$ cat config.mk
export PLATFORM = ihp-sg13g2
export DESIGN_NAME = adaptive_beam_safety_supervisor
export DESIGN_NICKNAME = d
export VERILOG_FILES = /design/src/rtl/absu_pkg.sv /design/src/rtl/absu_debounce.sv /design/src/rtl/adaptive_beam_safety_supervisor.sv
export SDC_FILE = /design/constraint.sdc
export NUM_CORES = 1
export LEC_CHECK = 0
export ABC_AREA = 1
export BUFFER_PORTS_ARGS = -buffer_cell sg13g2_buf_2
export CAP_MARGIN = 5
export CORE_MARGIN = 35
export CORE_UTILIZATION = 58
export DETAILED_ROUTE_END_ITERATION = 8
export PLACE_DENSITY = 0.91
export SKIP_CTS_REPAIR_TIMING = 1
export SLEW_MARGIN = 30
export SYNTH_ARGS = -nofsm -noshare
export SYNTH_HDL_FRONTEND = slang
export SYNTH_HIERARCHICAL = 1
export SYNTH_SLANG_ARGS = --single-unit
export TNS_END_PERCENT = 5
$ cat constraint.sdc
create_clock -name clk -period 1.3 [get_ports clk]
set_input_delay 0.26 -clock clk [delete_from_list [all_inputs] [get_ports clk]]
set_output_delay 0.26 -clock clk [all_outputs]
set_load 0.01 [all_outputs]
$ cat src/rtl/absu_pkg.sv
// Shared types and default channel masks for the adaptive beam safety supervisor.
package absu_pkg;

  typedef enum logic [2:0] {
    S_INIT   = 3'd0,
    S_NORMAL = 3'd1,
    S_WARN   = 3'd2,
    S_FAULT  = 3'd3,
    S_EMG    = 3'd4,
    S_LOCK   = 3'd5
  } state_t;

  typedef struct packed {
    logic emg;
    logic fault;
    logic warn;
  } class_t;

  localparam logic [5:0] DEF_EMG_MASK   = 6'b100010;
  localparam logic [5:0] DEF_FAULT_MASK = 6'b000101;
  localparam logic [5:0] DEF_WARN_MASK  = 6'b011000;
  localparam logic [5:0] DEF_GANTRY_INH = 6'b010000;

endpackage

$ cat src/rtl/absu_debounce.sv
// Single-channel debouncer: the output follows the input only after DEB_CYCLES
// consecutive disagreeing samples.
module absu_debounce #(
  parameter int unsigned DEB_CYCLES = 4
) (
  input  logic clk,
  input  logic rst,
  input  logic raw,
  output logic deb
);

  localparam int unsigned CW = (DEB_CYCLES > 1) ? $clog2(DEB_CYCLES) : 1;
  localparam logic [CW-1:0] LAST = CW'(DEB_CYCLES - 1);

  logic [CW-1:0] cnt;

  always_ff @(posedge clk) begin
    if (rst) begin
      cnt <= '0;
      deb <= 1'b0;
    end else if (raw != deb) begin
      if (cnt == LAST) begin
        deb <= raw;
        cnt <= '0;
      end else begin
        cnt <= cnt + CW'(1);
      end
    end else begin
      cnt <= '0;
    end
  end

endmodule

$ cat src/rtl/adaptive_beam_safety_supervisor.sv
// Beam-steering safety supervisor: debounced sensor classification, 6-state
// safety FSM with warning escalation, acknowledged emergency exit and fault lockout.
module adaptive_beam_safety_supervisor
  import absu_pkg::*;
#(
  parameter int unsigned        N_SENS     = 6,
  parameter int unsigned        DEB_CYCLES = 4,
  parameter int unsigned        ESC_CYCLES = 1000,
  parameter int unsigned        MAX_FAULTS = 3,
  parameter logic [N_SENS-1:0]  EMG_MASK   = DEF_EMG_MASK,
  parameter logic [N_SENS-1:0]  FAULT_MASK = DEF_FAULT_MASK,
  parameter logic [N_SENS-1:0]  WARN_MASK  = DEF_WARN_MASK,
  parameter logic [N_SENS-1:0]  GANTRY_INH = DEF_GANTRY_INH
) (
  input  logic                                 clk,
  input  logic                                 rst,
  input  logic [N_SENS-1:0]                    sens_raw,
  input  logic                                 emg_ack,
  output logic                                 y_table,
  output logic                                 y_gantry,
  output logic                                 y_filter,
  output logic                                 y_fan,
  output logic                                 y_shutter,
  output logic                                 y_relay_iso,
  output logic [N_SENS-1:0]                    sens_deb,
  output logic [$clog2(MAX_FAULTS+1)-1:0]      fault_cnt,
  output logic [2:0]                           state_dbg
);

  localparam int unsigned IW  = (DEB_CYCLES > 0) ? $clog2(DEB_CYCLES + 1) : 1;
  localparam int unsigned EW  = $clog2(ESC_CYCLES + 1);
  localparam int unsigned FCW = $clog2(MAX_FAULTS + 1);
  localparam logic [IW-1:0]  INIT_LAST = IW'(DEB_CYCLES);
  localparam logic [EW-1:0]  ESC_LAST  = EW'(ESC_CYCLES - 1);
  localparam logic [FCW-1:0] FC_LAST   = FCW'(MAX_FAULTS - 1);
  localparam logic [FCW-1:0] FC_MAX    = FCW'(MAX_FAULTS);

  state_t         state, state_next;
  class_t         cls;
  logic           all_ok;
  logic           go_fault;
  logic           init_done;
  logic [IW-1:0]  init_cnt;
  logic [EW-1:0]  esc_cnt;

  for (genvar i = 0; i < N_SENS; i++) begin : g_deb
    absu_debounce #(.DEB_CYCLES(DEB_CYCLES)) u_deb (
      .clk (clk),
      .rst (rst),
      .raw (sens_raw[i]),
      .deb (sens_deb[i])
    );
  end

  always_comb begin
    cls.emg   = |(sens_deb & EMG_MASK);
    cls.fault = |(sens_deb & FAULT_MASK);
    cls.warn  = |(sens_deb & WARN_MASK);
    all_ok    = ~(cls.emg | cls.fault | cls.warn);
    init_done = (init_cnt == INIT_LAST);
  end

  // Every path into FAULT funnels through go_fault so counting and lockout stay in one place.
  always_comb begin
    state_next = state;
    go_fault   = 1'b0;
    case (state)
      S_INIT: begin
        if (init_done) begin
          if (cls.emg)        state_next = S_EMG;
          else if (cls.fault) go_fault   = 1'b1;
          else if (cls.warn)  state_next = S_WARN;
          else                state_next = S_NORMAL;
        end
      end
      S_NORMAL: begin
        if (cls.emg)        state_next = S_EMG;
        else if (cls.fault) go_fault   = 1'b1;
        else if (cls.warn)  state_next = S_WARN;
      end
      S_WARN: begin
        if (cls.emg)                             state_next = S_EMG;
        else if (cls.fault || esc_cnt == ESC_LAST) go_fault = 1'b1;
        else if (all_ok)                         state_next = S_NORMAL;
      end
      S_FAULT: begin
        if (cls.emg)     state_next = S_EMG;
        else if (all_ok) state_next = S_NORMAL;
      end
      S_EMG: begin
        if (emg_ack && !cls.emg) state_next = S_INIT;
      end
      default: state_next = S_LOCK;
    endcase
    if (go_fault) state_next = (fault_cnt == FC_LAST) ? S_LOCK : S_FAULT;
  end

  always_ff @(posedge clk) begin
    if (rst) begin
      state     <= S_INIT;
      init_cnt  <= '0;
      esc_cnt   <= '0;
      fault_cnt <= '0;
    end else begin
      state <= state_next;
      if (state != S_INIT)  init_cnt <= '0;
      else if (!init_done)  init_cnt <= init_cnt + IW'(1);
      esc_cnt <= (state == S_WARN && state_next == S_WARN) ? esc_cnt + EW'(1) : '0;
      if (go_fault && fault_cnt != FC_MAX) fault_cnt <= fault_cnt + FCW'(1);
    end
  end

  always_comb begin
    y_table     = 1'b0;
    y_gantry    = 1'b0;
    y_filter    = 1'b0;
    y_fan       = 1'b0;
    y_shutter   = 1'b0;
    y_relay_iso = 1'b0;
    case (state)
      S_INIT: begin
        y_shutter   = 1'b1;
        y_relay_iso = 1'b1;
      end
      S_NORMAL: begin
        y_table  = 1'b1;
        y_gantry = 1'b1;
        y_filter = 1'b1;
      end
      S_WARN: begin
        y_table  = 1'b1;
        y_filter = 1'b1;
        y_fan    = 1'b1;
        y_gantry = ~|(sens_deb & GANTRY_INH);
      end
      default: begin
        y_fan       = 1'b1;
        y_shutter   = 1'b1;
        y_relay_iso = 1'b1;
      end
    endcase
  end

  assign state_dbg = state;

endmodule

[Yosys cells after proc, flatten, opt, wreduce, memory -nomap -nowiden]
Cells that the tools add are included.
Storage, ports and cells
  register bits after elaboration: 36
  latch bits: 0
  bits in writable memories: 0
  ROM bits: 0
  input bits: 9
  logic and storage cells: 107
  memories: 0
Operators by class
  $add $sub $neg: 9
  multiply operators: 0
  div/mod/pow operators: 0
  order comparisons: 0
  equal/unequal tests: 21
  shift operators: 0
  muxes and demuxes: 25
  bitwise gates (word level): 9
  reductions and logical operators: 27
Operators by type and width (number)
  3-bit two-way mux: 13
  3-bit OR reduction: 6
  3-bit case mux with 5 select lines: 1
  2-bit by 1-bit adder with 2-bit output (second input constant): 7
  2-bit == test (second input constant): 7
  2-bit OR reduction: 7
  2-bit AND reduction: 6
  10-bit by 1-bit adder with 10-bit output (second input constant): 1
  10-bit == test (second input constant): 1
  3-bit by 2-bit == test with 1-bit output (second input constant): 3
  1-bit two-way mux: 8
  1-bit NOT: 7
  3-bit == test (second input constant): 2
  1-bit != test: 6
  3-bit by 1-bit adder with 3-bit output (second input constant): 1
  3-bit by 1-bit == test with 1-bit output (second input constant): 1
  1-bit logical AND: 3
  3-bit zero test: 1
  1-bit case mux with 3 select lines: 1
  3-bit nonzero test: 1
  1-bit zero test: 2
  2-bit two-way mux: 1
  2-bit != test (second input constant): 1
  1-bit OR: 2
  other kinds (2): 2

[Logic depth before layout (Yosys ltp)]
Gate-level depths: netlist (run 1).
  depth after elaboration: 12
  gate-level depth with buffers: 11
  depth with buffers taken out: 10

[Cells and area by module]
The synthesis (run 1) kept the hierarchy.
Modules (own cells, without submodules)
  adaptive_beam_safety_supervisor: times used 1, cells each 137, area an instance 2026.6 um2, sequential area each 881.8 um2
  absu_debounce: times used 6, cells each 15, area an instance 259.5 um2, sequential area each 147.0 um2

[Worst setup path before layout (run 1)]
Ideal clock, no wire load.
  path kind: reg-to-reg
  start: register state[2], in the netlist state_dbg[2]
  end: register esc_cnt[9]
  library setup time: 0.126 ns
  arrival time: 0.979 ns
  data required time: 1.174 ns
  setup slack: 0.195 ns
  cell stages (with the launch flop): 11
  path buffers: 1
  clock period less this slack: 1.105 ns
  cell sequence: dfrbpq_1 -> inv_1 -> nand2_2 -> nor2_1 -> nor2_2 -> a21oi_2 -> nand2_2 -> nand3_1 -> nand2_2 -> buf_8 -> nor3_2
Between the ends
  longest elaborated chain between the ends: 9
Ends and longest elaborated chain
  from (decl): RTL line adaptive_beam_safety_supervisor.sv:38  | state_t state, state_next;
  from (signal assigned): RTL line adaptive_beam_safety_supervisor.sv:105  | state <= state_next;
  3-bit two-way mux (on tied branches)
  3-bit two-way mux (on tied branches): RTL line adaptive_beam_safety_supervisor.sv:83, adaptive_beam_safety_supervisor.sv:70, adaptive_beam_safety_supervisor.sv:78
  3-bit two-way mux (on tied branches): RTL line adaptive_beam_safety_supervisor.sv:82, adaptive_beam_safety_supervisor.sv:69, adaptive_beam_safety_supervisor.sv:77
  3-bit case mux with 5 select lines: RTL line adaptive_beam_safety_supervisor.sv:67  | case (state)
  3-bit two-way mux: RTL line adaptive_beam_safety_supervisor.sv:95  | if (go_fault) state_next = (fault_cnt == FC_LAST) ? S_LOCK : S_FAULT;
  3-bit by 2-bit == test with 1-bit output: RTL line adaptive_beam_safety_supervisor.sv:108  | esc_cnt <= (state == S_WARN && state_next == S_WARN) ? esc_cnt + EW'(1) : '0;
  1-bit logical AND (*): RTL line adaptive_beam_safety_supervisor.sv:108
  1-bit NOT (no line) (*)
  2-bit OR reduction (no line) (*)
  to (signal assigned): RTL line adaptive_beam_safety_supervisor.sv:108
  to (decl): RTL line adaptive_beam_safety_supervisor.sv:44  | logic [EW-1:0] esc_cnt;
Mark *: on every way between the ends. The rest lies on a longest branch, timed or not.
A chain may end at the register's enable or synchronous reset.

[Worst setup path in the final report (run 1)]
  start: register esc_cnt[1]
  end: register esc_cnt[8]
Between the ends
  longest elaborated chain between the ends: 10
Ends and longest elaborated chain
  10-bit == test: RTL line adaptive_beam_safety_supervisor.sv:83  | else if (cls.fault || esc_cnt == ESC_LAST) go_fault = 1'b1;
  1-bit logical OR: RTL line adaptive_beam_safety_supervisor.sv:83
  3-bit two-way mux / 1-bit two-way mux (equally long branches): RTL line adaptive_beam_safety_supervisor.sv:83
  3-bit two-way mux / 1-bit two-way mux (equally long branches): RTL line adaptive_beam_safety_supervisor.sv:82  | if (cls.emg) state_next = S_EMG;
  3-bit case mux with 5 select lines / 1-bit case mux with 3 select lines (equally long branches): RTL line adaptive_beam_safety_supervisor.sv:67
  3-bit two-way mux: RTL line adaptive_beam_safety_supervisor.sv:95
  3-bit by 2-bit == test with 1-bit output: RTL line adaptive_beam_safety_supervisor.sv:108
  1-bit logical AND: RTL line adaptive_beam_safety_supervisor.sv:108
  1-bit NOT (no line)
  2-bit OR reduction (no line)
Several ways; a longest one is shown, not always the timed one.

==> results.md, run 1 <==
Floorplan:
- The initial standard-cell utilization of the core is 60.6%.
- The height of the die is 149 um.
- The die covers 22100 um2.
- After floorplanning, the core was divided into 20 placement rows.
- The horizontal die dimension is 149 um.
- The tap cell count is 0.
- The core area is 5910 um2.
- The number of top-level pins is 26.

Detailed routing:
- In the detailed route, the total length drawn on Metal4 is 174 um.
- The length of routed wiring on Metal2 is 3180 um.
- In the routed design, unresolved DRC markers number 0.
- The total length of routed wires is 5950 um.
- After detailed routing, the Metal3 layer carries 2560 um of wire.
- The number of detailed-route iterations in the first pass is 4.
- The detailed router placed 1513 vias in this run.
- The first routing iteration left 96 violations.
- The residual antenna-violating net count after detailed routing is 0.
- The routed length per placed instance is 19.9 um.
- The vias per cell is 5.06.

Global route:
- Entering global routing, the biggest net connects 9 pins.
- After global routing the overflow that remains totals 0.
- The global-route wire length before repair is 9170 um.
- Global routing used 3.76% of the available tracks.
- The number of antenna violations at the first check in global routing is 0.
- The via count of the first global-routing pass is 1533.

STA:
- For the pin with the worst max-slew slack, the measured transition is 0.218 ns.
- The remaining max-slew budget at the tightest pin is 91.3%.
- Derived from the worst setup path, the maximum achievable clock frequency is 0.812 GHz.
- Setup slack on the critical path of the routed design comes to 0.0679 ns.
- After layout, the worst path uses 94.8% of the clock period.
- The number of max-fanout violations in the final report came to 0.
- The routed design could run at a clock period as short as 1.23 ns.
- The setup total negative slack is 0 ns.
- The final count of pins violating max slew is 0.
- The count of endpoints failing hold in the final timing report is 0.
- Setup violations remaining at the end of the flow were counted as 0.
- The clock skew after layout is 0.00354 ns.

Clock tree:
- Clock tree synthesis found a total of 36 sinks.
- The worst-case clock buffer depth is 2.
- The total clock buffers created by CTS is 9.
- The clock latency on the worst-skew pair is 0.22 ns.
- The H-tree level count is 3.
- The clock tree from TritonCTS is done.
- The root buffer cell is sg13g2_buf_4.
- The post-CTS clock slew at the launch and capture registers of the worst setup and hold paths is 0.04 ns.

Layout:
- The area occupied by multi-input gates is 1550 um2.
- The final cell area excluding filler cells is 4230 um2.
- The count of filler cells inserted in the layout is 266.
- At the end of the flow the core is filled with cells to 71.5%.
- In the final layout, the share of cells above drive strength 1 is 32.4%.
- In the final layout, flip-flops and latches occupy 1770 um2.
- Relative to the synthesized area, the layout overhead comes to 18.0%.
- The repair_antennas step left the layout with diodes totalling 0.
- The number of nets in the layout is 306.

Placement:
- The worst slack at placement is 0.0397 ns.
- The routability congestion estimate from global placement is 0.527.
- The wire-length estimate of the detail-placed layout is 4760 um.
- The number of I/O port buffers is 25.
- The instance area at placement is 4010 um2.

Pwr:
- The leakage power figure is 131 nW.
- The internal portion of total power is 1.85 mW.
- The sequential group share of total power is 71.1%.
- The worst-case IR drop observed on VDD is 3.79 mV.
- The reported net switching power is 0.341 mW.
- The power share of the clock group is 23.3%.
- Dividing total power by cell area gives a power density of 518 nW/um2.
- In this run switching power makes up 15.6% of total power.
- The relative contribution of combinational cells to total power is 5.6%.

Critical path:
- The kind of start point of the critical path is a flop.
- The worst setup path is of the reg -> reg kind.
- For the worst setup path, the data required time is 1.39 ns.
- Along the worst path, the maximum fanout reaches 8.
- Data arrives at the worst endpoint at 1.32 ns.
- In this design, the largest share of critical-path delay is due to simple AND/OR/NAND/NOR gates.
- For the worst flop-to-flop path, the logic depth is 9.
- The slowest stage of the critical path is the sg13g2_dfrbpq_1 cell.
- The endpoint of the lowest-slack register-to-register path is esc_cnt[8]$_SDFF_PP0_.
- Walking the worst path, the cells encountered are nand2_2, nor2_2, nand2_2, o21ai_1, nor2_1, nor2_2, nand3_1, buf_8, nor3_2.
- The buffering stage count on the worst path with inverters included is 1.
- The worst setup path is captured at a flop.
- The setup slack of the most critical reg-to-reg path is 0.07 ns.
- The largest incremental delay on the critical path is 0.20 ns.
- The launching point of the worst reg2reg path is esc_cnt[1]$_SDFF_PP0_.

Min path:
- The cell depth of the worst min-delay path is 2.
- The worst min-delay path class is in -> reg.
- In this run the most critical hold path is launched from rst.
- The end of the worst hold path is state_dbg[0]$_SDFF_PP0_.

Synthesis:
- sg13g2_dfrbpq_1 takes more of the synthesized area than any other cell.
- The top cell type by area accounts for 49.2% of the synthesized area.
- The post-synthesis instance area is 3580 um2.
- Yosys printed 9 warnings.
- In this run, distinct cell masters in the synthesized netlist total 27.
- The share of the yosys chip area belonging to registers is 49.2%.
- In this run the mean area of a mapped cell was 15.8 um2.
- Ranked by total cell area, the synthesized netlist is headed by sg13g2_dfrbpq_1 49%, sg13g2_nor2_1 6.1%, sg13g2_nand2_2 5.8%, sg13g2_nor3_2 5.5%, sg13g2_xnor2_1 4.9%.
- The number of standard cells after synthesis is 227.
- The post-synthesis sequential element count is 36.

Run:
- The number of violations of the max-capacitance limit is 0.

Run status:
- The flow ran to the end, and the final reports show no timing, DRC or antenna violations.
-- cells by family (layout without fill, tap and decap cells) --
family	after synthesis	count (layout)	share of synthesized area, %
DFF	36	36	49.2
AOI/OAI and AO/OA	13	13	3.59
other	7	36	1.42
xor gates and xnor gates	14	14	5.67
and+or+nand+nor	126	126	34.1
buffers and inverters	31	74	6.03
-- stage by stage --
stage,instances,power [mW],hold slack [ns]
finish,299,2.19,0.204
global route,299,2.26,0.196
CTS,294,2.21,0.196
detailed placement,281,1.69,0.279
global placement,281,1.69,0.274
floorplan,256,1.65,0.261
-- final cells by class --
type	count	share of cell area, %
sequential	36	41.9
timing repair buffer	34	7.73
inverter	27	3.86
multi-input combinational	153	36.7
tie	36	6.18
clock buffer	9	3.09
clock inverter	4	0.515
-- flip-flops by register name, summed over array words and instances, names as in the netlist --
signal and cells:
fault_cnt 2, esc_cnt 10, g_deb.u_deb/cnt 12, g_deb.u_deb/deb 6, state_dbg 3, init_cnt 3
-- synthesized netlist by cell type (all sizes together) --
master / n
nand3: 6
nor2: 37
nand2b: 8
buf: 4
dfrbpq: 36
a21o: 1
xnor2: 12
nand2: 42
nor3: 29
xor2: 2
inv: 27
tiehi: 7
nor2b: 2
o21ai: 3
a22oi: 1
or2: 1
a21oi: 8
nand4: 1
-- worst max path at each step --
stage	start	to	slack [ns]	cells past startpoint
3_3_place_gp	g_deb[0].u_deb/deb$_SDFFE_PP0P_	esc_cnt[9]$_SDFF_PP0_	0.07	10
4_1_cts	g_deb[0].u_deb/deb$_SDFFE_PP0P_	esc_cnt[8]$_SDFF_PP0_	0.02	10
5_1_grt	g_deb[2].u_deb/deb$_SDFFE_PP0P_	esc_cnt[8]$_SDFF_PP0_	-0.04	10
2_1_floorplan	state_dbg[2]$_SDFF_PP0_	esc_cnt[9]$_SDFF_PP0_	0.19	10
3_5_place_dp	g_deb[0].u_deb/deb$_SDFFE_PP0P_	esc_cnt[8]$_SDFF_PP0_	0.04	10
6_report	esc_cnt[1]$_SDFF_PP0_	esc_cnt[8]$_SDFF_PP0_	0.07	9
-- placed cells by master (no fill, tap or decap), types with 3 or more instances in the layout --
cell / n
sg13g2_inv_2: 9
sg13g2_nand2b_2: 6
sg13g2_buf_1: 6
sg13g2_xnor2_1: 12
sg13g2_tiehi: 36
sg13g2_nor2_1: 30
sg13g2_nor3_1: 17
sg13g2_nor2_2: 7
sg13g2_o21ai_1: 3
sg13g2_inv_1: 22
sg13g2_buf_2: 26
sg13g2_nor3_2: 12
sg13g2_buf_4: 9
sg13g2_nand2_2: 19
sg13g2_nand2_1: 23
sg13g2_dfrbpq_1: 32
sg13g2_nand3_1: 6
sg13g2_dfrbpq_2: 4
sg13g2_a21oi_1: 7
-- layer usage --
metal	vias up	part of all wire, %	track usage (%)
Metal4	2	2.9	0
Metal2	645	53	9.42
Metal5	-	0.52	0
Metal3	27	43	5.97
Metal1	839	-	-
-- power groups by stage --
stage               clock network [mW]  registers, mW  logic (mW)
CTS                              0.530           1.56       0.120
global route                     0.567           1.56       0.140
detailed placement                   0           1.57       0.119
finish                           0.510           1.56       0.123
global placement                     0           1.57       0.115
floorplan                            0           1.57      0.0795
Power figures use the tool's default switching activity.
==> inputs of run 2 (changes only) <==
--- a/config.mk
+++ b/config.mk
@@ -8,6 +8,7 @@
 export ABC_AREA = 1
 export BUFFER_PORTS_ARGS = -buffer_cell sg13g2_buf_2
 export CAP_MARGIN = 5
+export CORE_ASPECT_RATIO = 0.9
 export CORE_MARGIN = 35
 export CORE_UTILIZATION = 58
 export DETAILED_ROUTE_END_ITERATION = 8
==> run 2 against run 1 <==
  * Flip-flop and latch count stayed put
  * Clock power barely moved
  * Clock skew grew 0.00086 ns
  * First-iteration DRC count fell by 50%
  * Largest power group unchanged
  * Combinational power is essentially flat
  * Core utilization grew 4.1 points
  * Sequential share of layout area fell by 0.22 points
  * Critical path depth stayed put
  * Maximum frequency fell by 0.88%
==> results.md, run 2 (same netlist as run 1, synthesis figures left out) <==
Critical path:
- The setup slack of the most critical reg-to-reg path is 0.06 ns.
- The critical path class is reg -> reg.
- The endpoint arrival time on the critical path is 1.34 ns.
- The launching point of the worst reg2reg path is g_deb[4].u_deb/deb$_SDFFE_PP0P_.
- STA classifies the critical path startpoint as a flop.
- The data required time at the worst endpoint is 1.39 ns.
- The depth of the worst register-to-register path is 9.
- The capture point of the critical path is esc_cnt[5]$_SDFF_PP0_.
- The worst setup path startpoint is g_deb[4].u_deb/deb$_SDFFE_PP0P_.
- The largest fanout on the critical path is 8.
- The endpoint identified for the worst register-to-register timing path is esc_cnt[5]$_SDFF_PP0_.
- The element type at the critical path end is a flop.

STA:
- The clock skew after layout is 0.00440 ns.
- The remaining max-slew budget at the tightest pin is 93.7%.
- The portion of the clock cycle consumed by the worst path in the final layout is 95.6%.
- Hold is met by 0.226 ns.
- The final count of pins violating max slew is 0.
- The worst path meets setup with 0.0569 ns of slack.
- The total of endpoints with negative setup slack in the final report is 0.
- Static timing analysis puts the maximum clock frequency at 0.804 GHz.
- The worst path in the final design needs a cycle of 1.24 ns, including I/O delays and setup.
- The count of endpoints failing hold in the final timing report came to 0.
- The number of max-fanout violations in the final report came to 0.
- The transition time at the pin with the least slew margin is 0.159 ns.

Detailed routing:
- The total length of routed wires is 6050 um.
- Using the TritonRoute via totals, the vias-per-cell ratio works out to 5.12.
- The remaining routing DRC violations is 0.
- The detail route stage leaves a number of antenna-violating nets equal to 0.
- The starting DRC count in detailed routing is 48.
- The final route contains 1541 vias.
- The routed length per placed instance is 20.1 um.
- Before antenna repair, the detailed router went through 4 iterations.

Pwr:
- For this design the static power due to leakage is 110 nW.
- Dividing total power by cell area gives a power density of 517 nW/um2.
- Across the VDD grid, the largest voltage drop is 5.29 mV.

Global route:
- The total routing usage reported by global routing is 3.69%.
- Entering global routing, the biggest net connects 9 pins.
- The via count of the first global-routing pass is 1537.
- The number of antenna violations at the first check in global routing came to 0.
- The first global-routing pass estimated 9320 um of wire.
- The global-route congestion overflow total is 0.

Floorplan:
- The horizontal die dimension is 153 um.
- The full die area is 22100 um2.
- The initial standard-cell utilization of the core is 63.8%.
- The tap cell count is 0.
- The die is 145 um tall.
- The number of top-level pins is 26.
- The number of cell rows is 18.
- The core region is 5620 um2.

Clock tree:
- The H-tree level count is 3.
- The clock tree from TritonCTS is done.
- The total clock buffers created by CTS is 9.
- After clock tree synthesis, the clock-pin slew on the worst setup and hold paths is 0.04 ns.
- The clock latency on the worst-skew pair is 0.22 ns.
- Counting every sink on the clock net gives 36.
- The cell sitting at the root of the clock tree is a sg13g2_buf_4.
- The worst-case clock buffer depth is 2.

Run:
- The tool flagged a number of max-cap violations equal to 0.

Placement:
- The worst slack at placement is 0.0256 ns.
- The instance area at placement is 4010 um2.
- Summed over all nets, the half-perimeter wirelength after detailed placement is 4810 um.
- The routability congestion estimate from global placement is 0.544.
- The number of I/O port buffers is 25.

Layout:
- The register with the most flip-flops in the final layout is g_deb.u_deb/cnt.
- The final cell area excluding filler cells is 4250 um2.
- The number of flip-flops under the largest register name is 12.
- The share of post-route cells with drive strength above 1 is 32.2%.
- The number of nets in the layout is 308.
- The largest registers in the layout are g_deb.u_deb/cnt x12, esc_cnt x10, g_deb.u_deb/deb x6.
- In the layout the commonest cells are 36 x sg13g2_tiehi, 33 x sg13g2_dfrbpq_1, 29 x sg13g2_nor2_1.
- The repair_antennas step left the layout with diodes totalling 0.
- The library cell used most frequently in the layout, excluding fill and tap cells, is sg13g2_tiehi.
- The area growth from synthesis to layout is 18.5%.

Min path:
- In this run the worst hold path is classified as in -> reg.

Run status:
- The flow ran to the end, and the final reports show no timing, DRC or antenna violations.
## run 2: changes by cell type in the layout (fill, tap and decap cells not counted), sizes merged
| cell | before | now |
|---|---|---|
| buf | 43 | 45 |
## run 2: how the worst min path moves through the flow
stage	to	start	slack [ns]	depth (start not counted)
finish	g_deb[0].u_deb/deb$_SDFFE_PP0P_	sens_raw[0]	0.23	3
global route	g_deb[0].u_deb/deb$_SDFFE_PP0P_	sens_raw[0]	0.20	3
CTS	g_deb[0].u_deb/deb$_SDFFE_PP0P_	sens_raw[0]	0.22	3
detailed placement	g_deb[2].u_deb/cnt[0]$_SDFF_PP0_	g_deb[2].u_deb/cnt[0]$_SDFF_PP0_	0.28	1
global placement	g_deb[0].u_deb/cnt[0]$_SDFF_PP0_	g_deb[0].u_deb/cnt[0]$_SDFF_PP0_	0.27	1
floorplan	g_deb[0].u_deb/cnt[0]$_SDFF_PP0_	g_deb[0].u_deb/cnt[0]$_SDFF_PP0_	0.26	1
## run 2: report_power, final
part / internal, mW / switching (mW) / total, mW
logic: 0.0483 / 0.0773 / 0.126
registers: 1.54 / 0.0185 / 1.56
clock network: 0.262 / 0.249 / 0.511
total: 1.85 / 0.345 / 2.19
## run 2: area by class of cell
class | instances | area, um2
sequential | 36 | 1770
multi-input combinational | 153 | 1560
fill | 242 | 1370
timing repair buffer | 36 | 339
tie | 36 | 261
inverter | 27 | 163
clock buffer | 9 | 131
clock inverter | 4 | 21.8
## run 2: metal layers
layer / part of all wire (%) / wire (um) / vias to the layer above / track usage, %
Metal5: 0.26 / 16 / - / 0
Metal4: 1.8 / 107 / 2 / 0
Metal3: 45 / 2720 / 34 / 6.51
Metal2: 53 / 3210 / 659 / 8.41
Metal1: - / - / 846 / -
## run 2: per-stage QoR
step | setup TNS, ns | power [mW] | util, % | instances
6_report | 0 | 2.19 | 75.6 | 301
5_1_grt | -0.344 | 2.27 | 75.6 | 301
4_1_cts | 0 | 2.21 | 74.1 | 294
3_5_place_dp | 0 | 1.69 | 71.4 | 281
3_3_place_gp | 0 | 1.69 | 71.4 | 281
2_1_floorplan | 0 | 1.65 | - | 256
## run 2: critical path: stages, from the launching register on
cell	delay, ns
sg13g2_dfrbpq_1	0.24
sg13g2_nor2_1	0.09
sg13g2_nand3_1	0.07
sg13g2_inv_1	0.07
sg13g2_nand2_1	0.07
sg13g2_nand3_1	0.10
sg13g2_nor2_2	0.09
sg13g2_nand3_1	0.15
sg13g2_buf_8	0.14
sg13g2_nor3_2	0.09
==> inputs of run 3 (changes only) <==
--- a/config.mk
+++ b/config.mk
@@ -5,14 +5,13 @@
 export SDC_FILE = /design/constraint.sdc
 export NUM_CORES = 1
 export LEC_CHECK = 0
-export ABC_AREA = 1
-export BUFFER_PORTS_ARGS = -buffer_cell sg13g2_buf_2
+export BUFFER_PORTS_ARGS = -buffer_cell sg13g2_buf_4
 export CAP_MARGIN = 5
 export CORE_ASPECT_RATIO = 0.9
 export CORE_MARGIN = 35
-export CORE_UTILIZATION = 58
+export CORE_UTILIZATION = 50
 export DETAILED_ROUTE_END_ITERATION = 8
-export PLACE_DENSITY = 0.91
+export PLACE_DENSITY = 0.81
 export SKIP_CTS_REPAIR_TIMING = 1
 export SLEW_MARGIN = 30
 export SYNTH_ARGS = -nofsm -noshare
==> run 3 against run 2 <==
  * Final area shrank 2.4%
  * Largest cell class unchanged
  * Worst setup slack improved by 0.017 ns
  * Critical path depth is 4 lower
==> results.md, run 3 <==
STA:
- Setup repair after global routing could not meet its margin everywhere.
- The number of max-fanout violations in the final report came to 0.
- The count of endpoints failing hold in the final timing report is 0.
- The total of endpoints with negative setup slack in the final report is 0.
- The final count of pins violating max slew came to 0.
- Subtracting the final worst setup slack from the clock period gives 1.23 ns.
- Clock skew on the completed layout was measured at 0.00603 ns.
- For the pin with the worst max-slew slack, the measured transition is 0.254 ns.
- The setup total negative slack is 0 ns.
- The portion of the clock cycle consumed by the worst path in the final layout is 94.3%.
- For this run, the top clock speed supported by timing is 0.816 GHz.
- The remaining max-slew budget at the tightest pin is 89.9%.

Synthesis:
- The share of the synthesized area in the top cell type is 51.9%.
- The synthesized design spends more area on one cell type than any other, namely sg13g2_dfrbpq_1.
- Sorting the synthesized cells by area gives the leading types as sg13g2_dfrbpq_1 52%, sg13g2_xnor2_1 6.8%, sg13g2_nor3_2 5.3%, sg13g2_nand2_1 4.7%, sg13g2_nor3_1 4.3%.
- In the post-synthesis netlist, the cell with the most instances is sg13g2_dfrbpq_1.
- In this run the cell area of the synthesized design comes to 3400 um2.
- During synthesis, Yosys emitted a total of 9 warnings.
- By count the netlist is led by 36 x sg13g2_dfrbpq_1, 22 x sg13g2_nand2_1, 16 x sg13g2_nor3_1, 16 x sg13g2_xnor2_1, 13 x sg13g2_a21oi_1.
- After synthesis the netlist holds a flip-flop and latch count of 36.
- The number of standard cells after synthesis is 191.
- The primary flip-flop cell chosen by synthesis mapping is sg13g2_dfrbpq_1.
- The share of the Yosys chip area taken by registers is 51.9%.
- The average instance in the mapped netlist occupies 17.8 um2.
- The number of different library cells used by synthesis comes to 33.

Layout:
- The share of post-route cells with drive strength above 1 is 24.0%.
- The number of antenna cells inserted is 0.
- In the layout the commonest cells are 36 x sg13g2_tiehi, 34 x sg13g2_buf_4, 34 x sg13g2_dfrbpq_1.
- The register containing the most flip-flops in the final layout is g_deb.u_deb/cnt.
- The utilization after layout is 66.4%.
- The register with the most flip-flops in the layout has 12 of them.
- The non-filler instance count after layout is 263.
- The layout-stage area growth over the synthesis result is 21.9%.
- The commonest non-fill, non-tap cell in the layout is sg13g2_tiehi.
- The largest registers in the layout are g_deb.u_deb/cnt x12, esc_cnt x10, g_deb.u_deb/deb x6.
- With fillers left out, the area of the finished cells amounts to 4150 um2.
- The count of filler cells inserted in the layout is 319.
- In the final design database the tool counted 270 nets.

Placement:
- Detailed placement finished with a half-perimeter wire length of 4690 um.
- The routability congestion estimate from global placement is 0.497.
- The instance area at placement is 3970 um2.
- Buffers placed on the I/O ports in this run total 25.
- The total placed cells including tap cells is 250.

Critical path:
- Of all nets on the critical path, the largest fanout is 8.
- The cell family contributing the most delay on the critical path is flip-flops.
- The worst register-to-register path begins at esc_cnt[5]$_SDFF_PP0_.
- The endpoint of the lowest-slack register-to-register path is esc_cnt[7]$_SDFF_PP0_.
- The critical path class is reg -> out.
- The setup slack of the most critical reg-to-reg path is 0.07 ns.
- The worst-path cell with the longest stage delay is sg13g2_dfrbpq_2.
- STA puts the critical path data required time at 1.04 ns.
- In this design, the stage delay of the slowest critical-path cell is 0.22 ns.
- The depth of the worst register-to-register path is 6.
- The endpoint arrival time on the critical path is 0.97 ns.
- The worst setup path is captured at an output port.
- The critical path contains buffers and inverters numbering 2 combined.
- The kind of start point of the critical path is a flop.
- The signal on the critical path passes through nand2b_1, buf_2, o21ai_1, nor2b_2, buf_4.

Detailed routing:
- The vias per cell is 5.33.
- For this run, the detailed router's first-pass iteration total came to 4.
- After the first detailed-routing iteration, the DRC count stood at 151.
- The routed length per placed instance is 22.0 um.
- Across all layers, the routed design uses 1401 vias.
- The total length of routed wires is 5790 um.
- In the routed design, unresolved DRC markers number 0.
- The residual antenna-violating net count after detailed routing is 0.

Pwr:
- The worst-case vdd ir drop is 3.74 mV.
- The ratio of total power to cell area is 527 nW/um2.
- Summed over all cells, the static leakage comes to 150 nW.
- The overall power after layout is 2.19 mW.

Global route:
- The via count of the first global-routing pass came to 1417.
- The pin count of the biggest net entering global routing is 9.
- The first global-routing pass estimated 8970 um of wire.
- The number of antenna violations at the first check in global routing is 0.
- The total routing usage reported by global routing is 3.59%.
- Summed over all layers, the global routing overflow is 0.

Min path:
- The end of the worst hold path is g_deb[3].u_deb/cnt[0]$_SDFF_PP0_.
- The worst hold path startpoint is rst.
- The cell depth of the worst min-delay path is 2.
- The worst min-delay path class is in -> reg.

Clock tree:
- The total clock sinks is 36.
- Clock tree synthesis inserted a total of 9 buffers.
- After clock tree synthesis, the clock-pin slew on the worst setup and hold paths is 0.04 ns.
- The H-tree level count is 3.
- No sink is reached through more buffers than the 2 on the longest clock path.
- TritonCTS built the clock tree.
- In this run the clock root is driven by a sg13g2_buf_4.
- For the worst-skew pair, the clock arrives at the later sink with an insertion delay of 0.23 ns.

Floorplan:
- The number of top-level pins is 26.
- The number of cell rows is 19.
- The full die area is 23300 um2.
- The core region is 6240 um2.
- The die is 157 um wide.
- The tap cell count is 0.
- The height of the die is 148 um.
- The initial standard-cell utilization of the core is 54.5%.

Run status:
- The run finished with clean final reports.

Run:
- The number of violations of the max-capacitance limit is 0.
==> run 3: changes by cell type in the layout (fill, tap and decap cells not counted), sizes merged, moves of 5 or more <==
cell	delta
nand2	-20
nand2b	-5
xor2	+5
nor2	-25
a21oi	+5
inv	-24
==> run 3: worst register-to-register path: cells and delay by family, from the launching register on <==
family,cells,stage delay (ns)
AND/OR/NAND/NOR,3,0.45
AO/OA/AOI/OAI,2,0.29
flip-flops,1,0.23
buffers and inverters,1,0.14
==> run 3: final cells by class <==
| class | instances | area [um2] | area share (%) |
|---|---|---|---|
| Clock buffer | 9 | 131 | 3.15 |
| Multi-Input combinational cell | 139 | 1490 | 36.0 |
| Timing Repair Buffer | 36 | 454 | 10.9 |
| Sequential cell | 36 | 1770 | 42.6 |
| Tie cell | 36 | 261 | 6.30 |
| Clock inverter | 4 | 21.8 | 0.525 |
| Inverter | 3 | 18.1 | 0.438 |
==> run 3: worst max path at each step <==
stage,start,to,slack (ns),depth (start not counted)
after floorplan,esc_cnt[5]$_SDFF_PP0_,esc_cnt[0]$_SDFF_PP0_,0.18,7
after global placement,esc_cnt[5]$_SDFF_PP0_,esc_cnt[6]$_SDFF_PP0_,0.12,6
after detailed placement,g_deb[2].u_deb/deb$_SDFFE_PP0P_,esc_cnt[1]$_SDFF_PP0_,0.05,6
after CTS,state_dbg[0]$_SDFF_PP0_,y_gantry,-0.004,5
after global routing,state_dbg[0]$_SDFF_PP0_,y_gantry,-0.03,5
final,state_dbg[0]$_SDFF_PP0_,y_gantry,0.07,5
==> run 3: cells by family after synthesis <==
kind of cell | count (synthesis) | share of synthesized area, %
buf+inv | 9 | 3.15
other cells | 7 | 1.49
flops | 36 | 51.9
simple gates | 94 | 27.1
compound gates | 22 | 6.56
xor+xnor | 23 | 9.82
==> run 3: through the flow <==
| step | setup WS [ns] | hold slack, ns |
|---|---|---|
| 5_1_grt | -0.0250 | 0.184 |
| 6_report | 0.0739 | 0.209 |
| 4_1_cts | -0.00435 | 0.205 |
| 3_5_place_dp | 0.0475 | 0.299 |
| 2_1_floorplan | 0.183 | 0.273 |
| 3_3_place_gp | 0.124 | 0.289 |
==> run 3: layer usage <==
| metal | track usage, % | share of wire [%] | vias up | wire length, um |
|---|---|---|---|---|
| Metal1 | - | - | 788 | - |
| Metal2 | 9.34 | 58 | 591 | 3350 |
| Metal5 | 0 | 0 | - | 0 |
| Metal3 | 5.40 | 40 | 22 | 2310 |
| Metal4 | 0 | 2.2 | 0 | 130 |
==> run 3: report_power, final <==
| part | switching, mW | internal, mW |
|---|---|---|
| clock | 0.254 | 0.262 |
| sequential | 0.0209 | 1.53 |
| combinational | 0.0630 | 0.0517 |
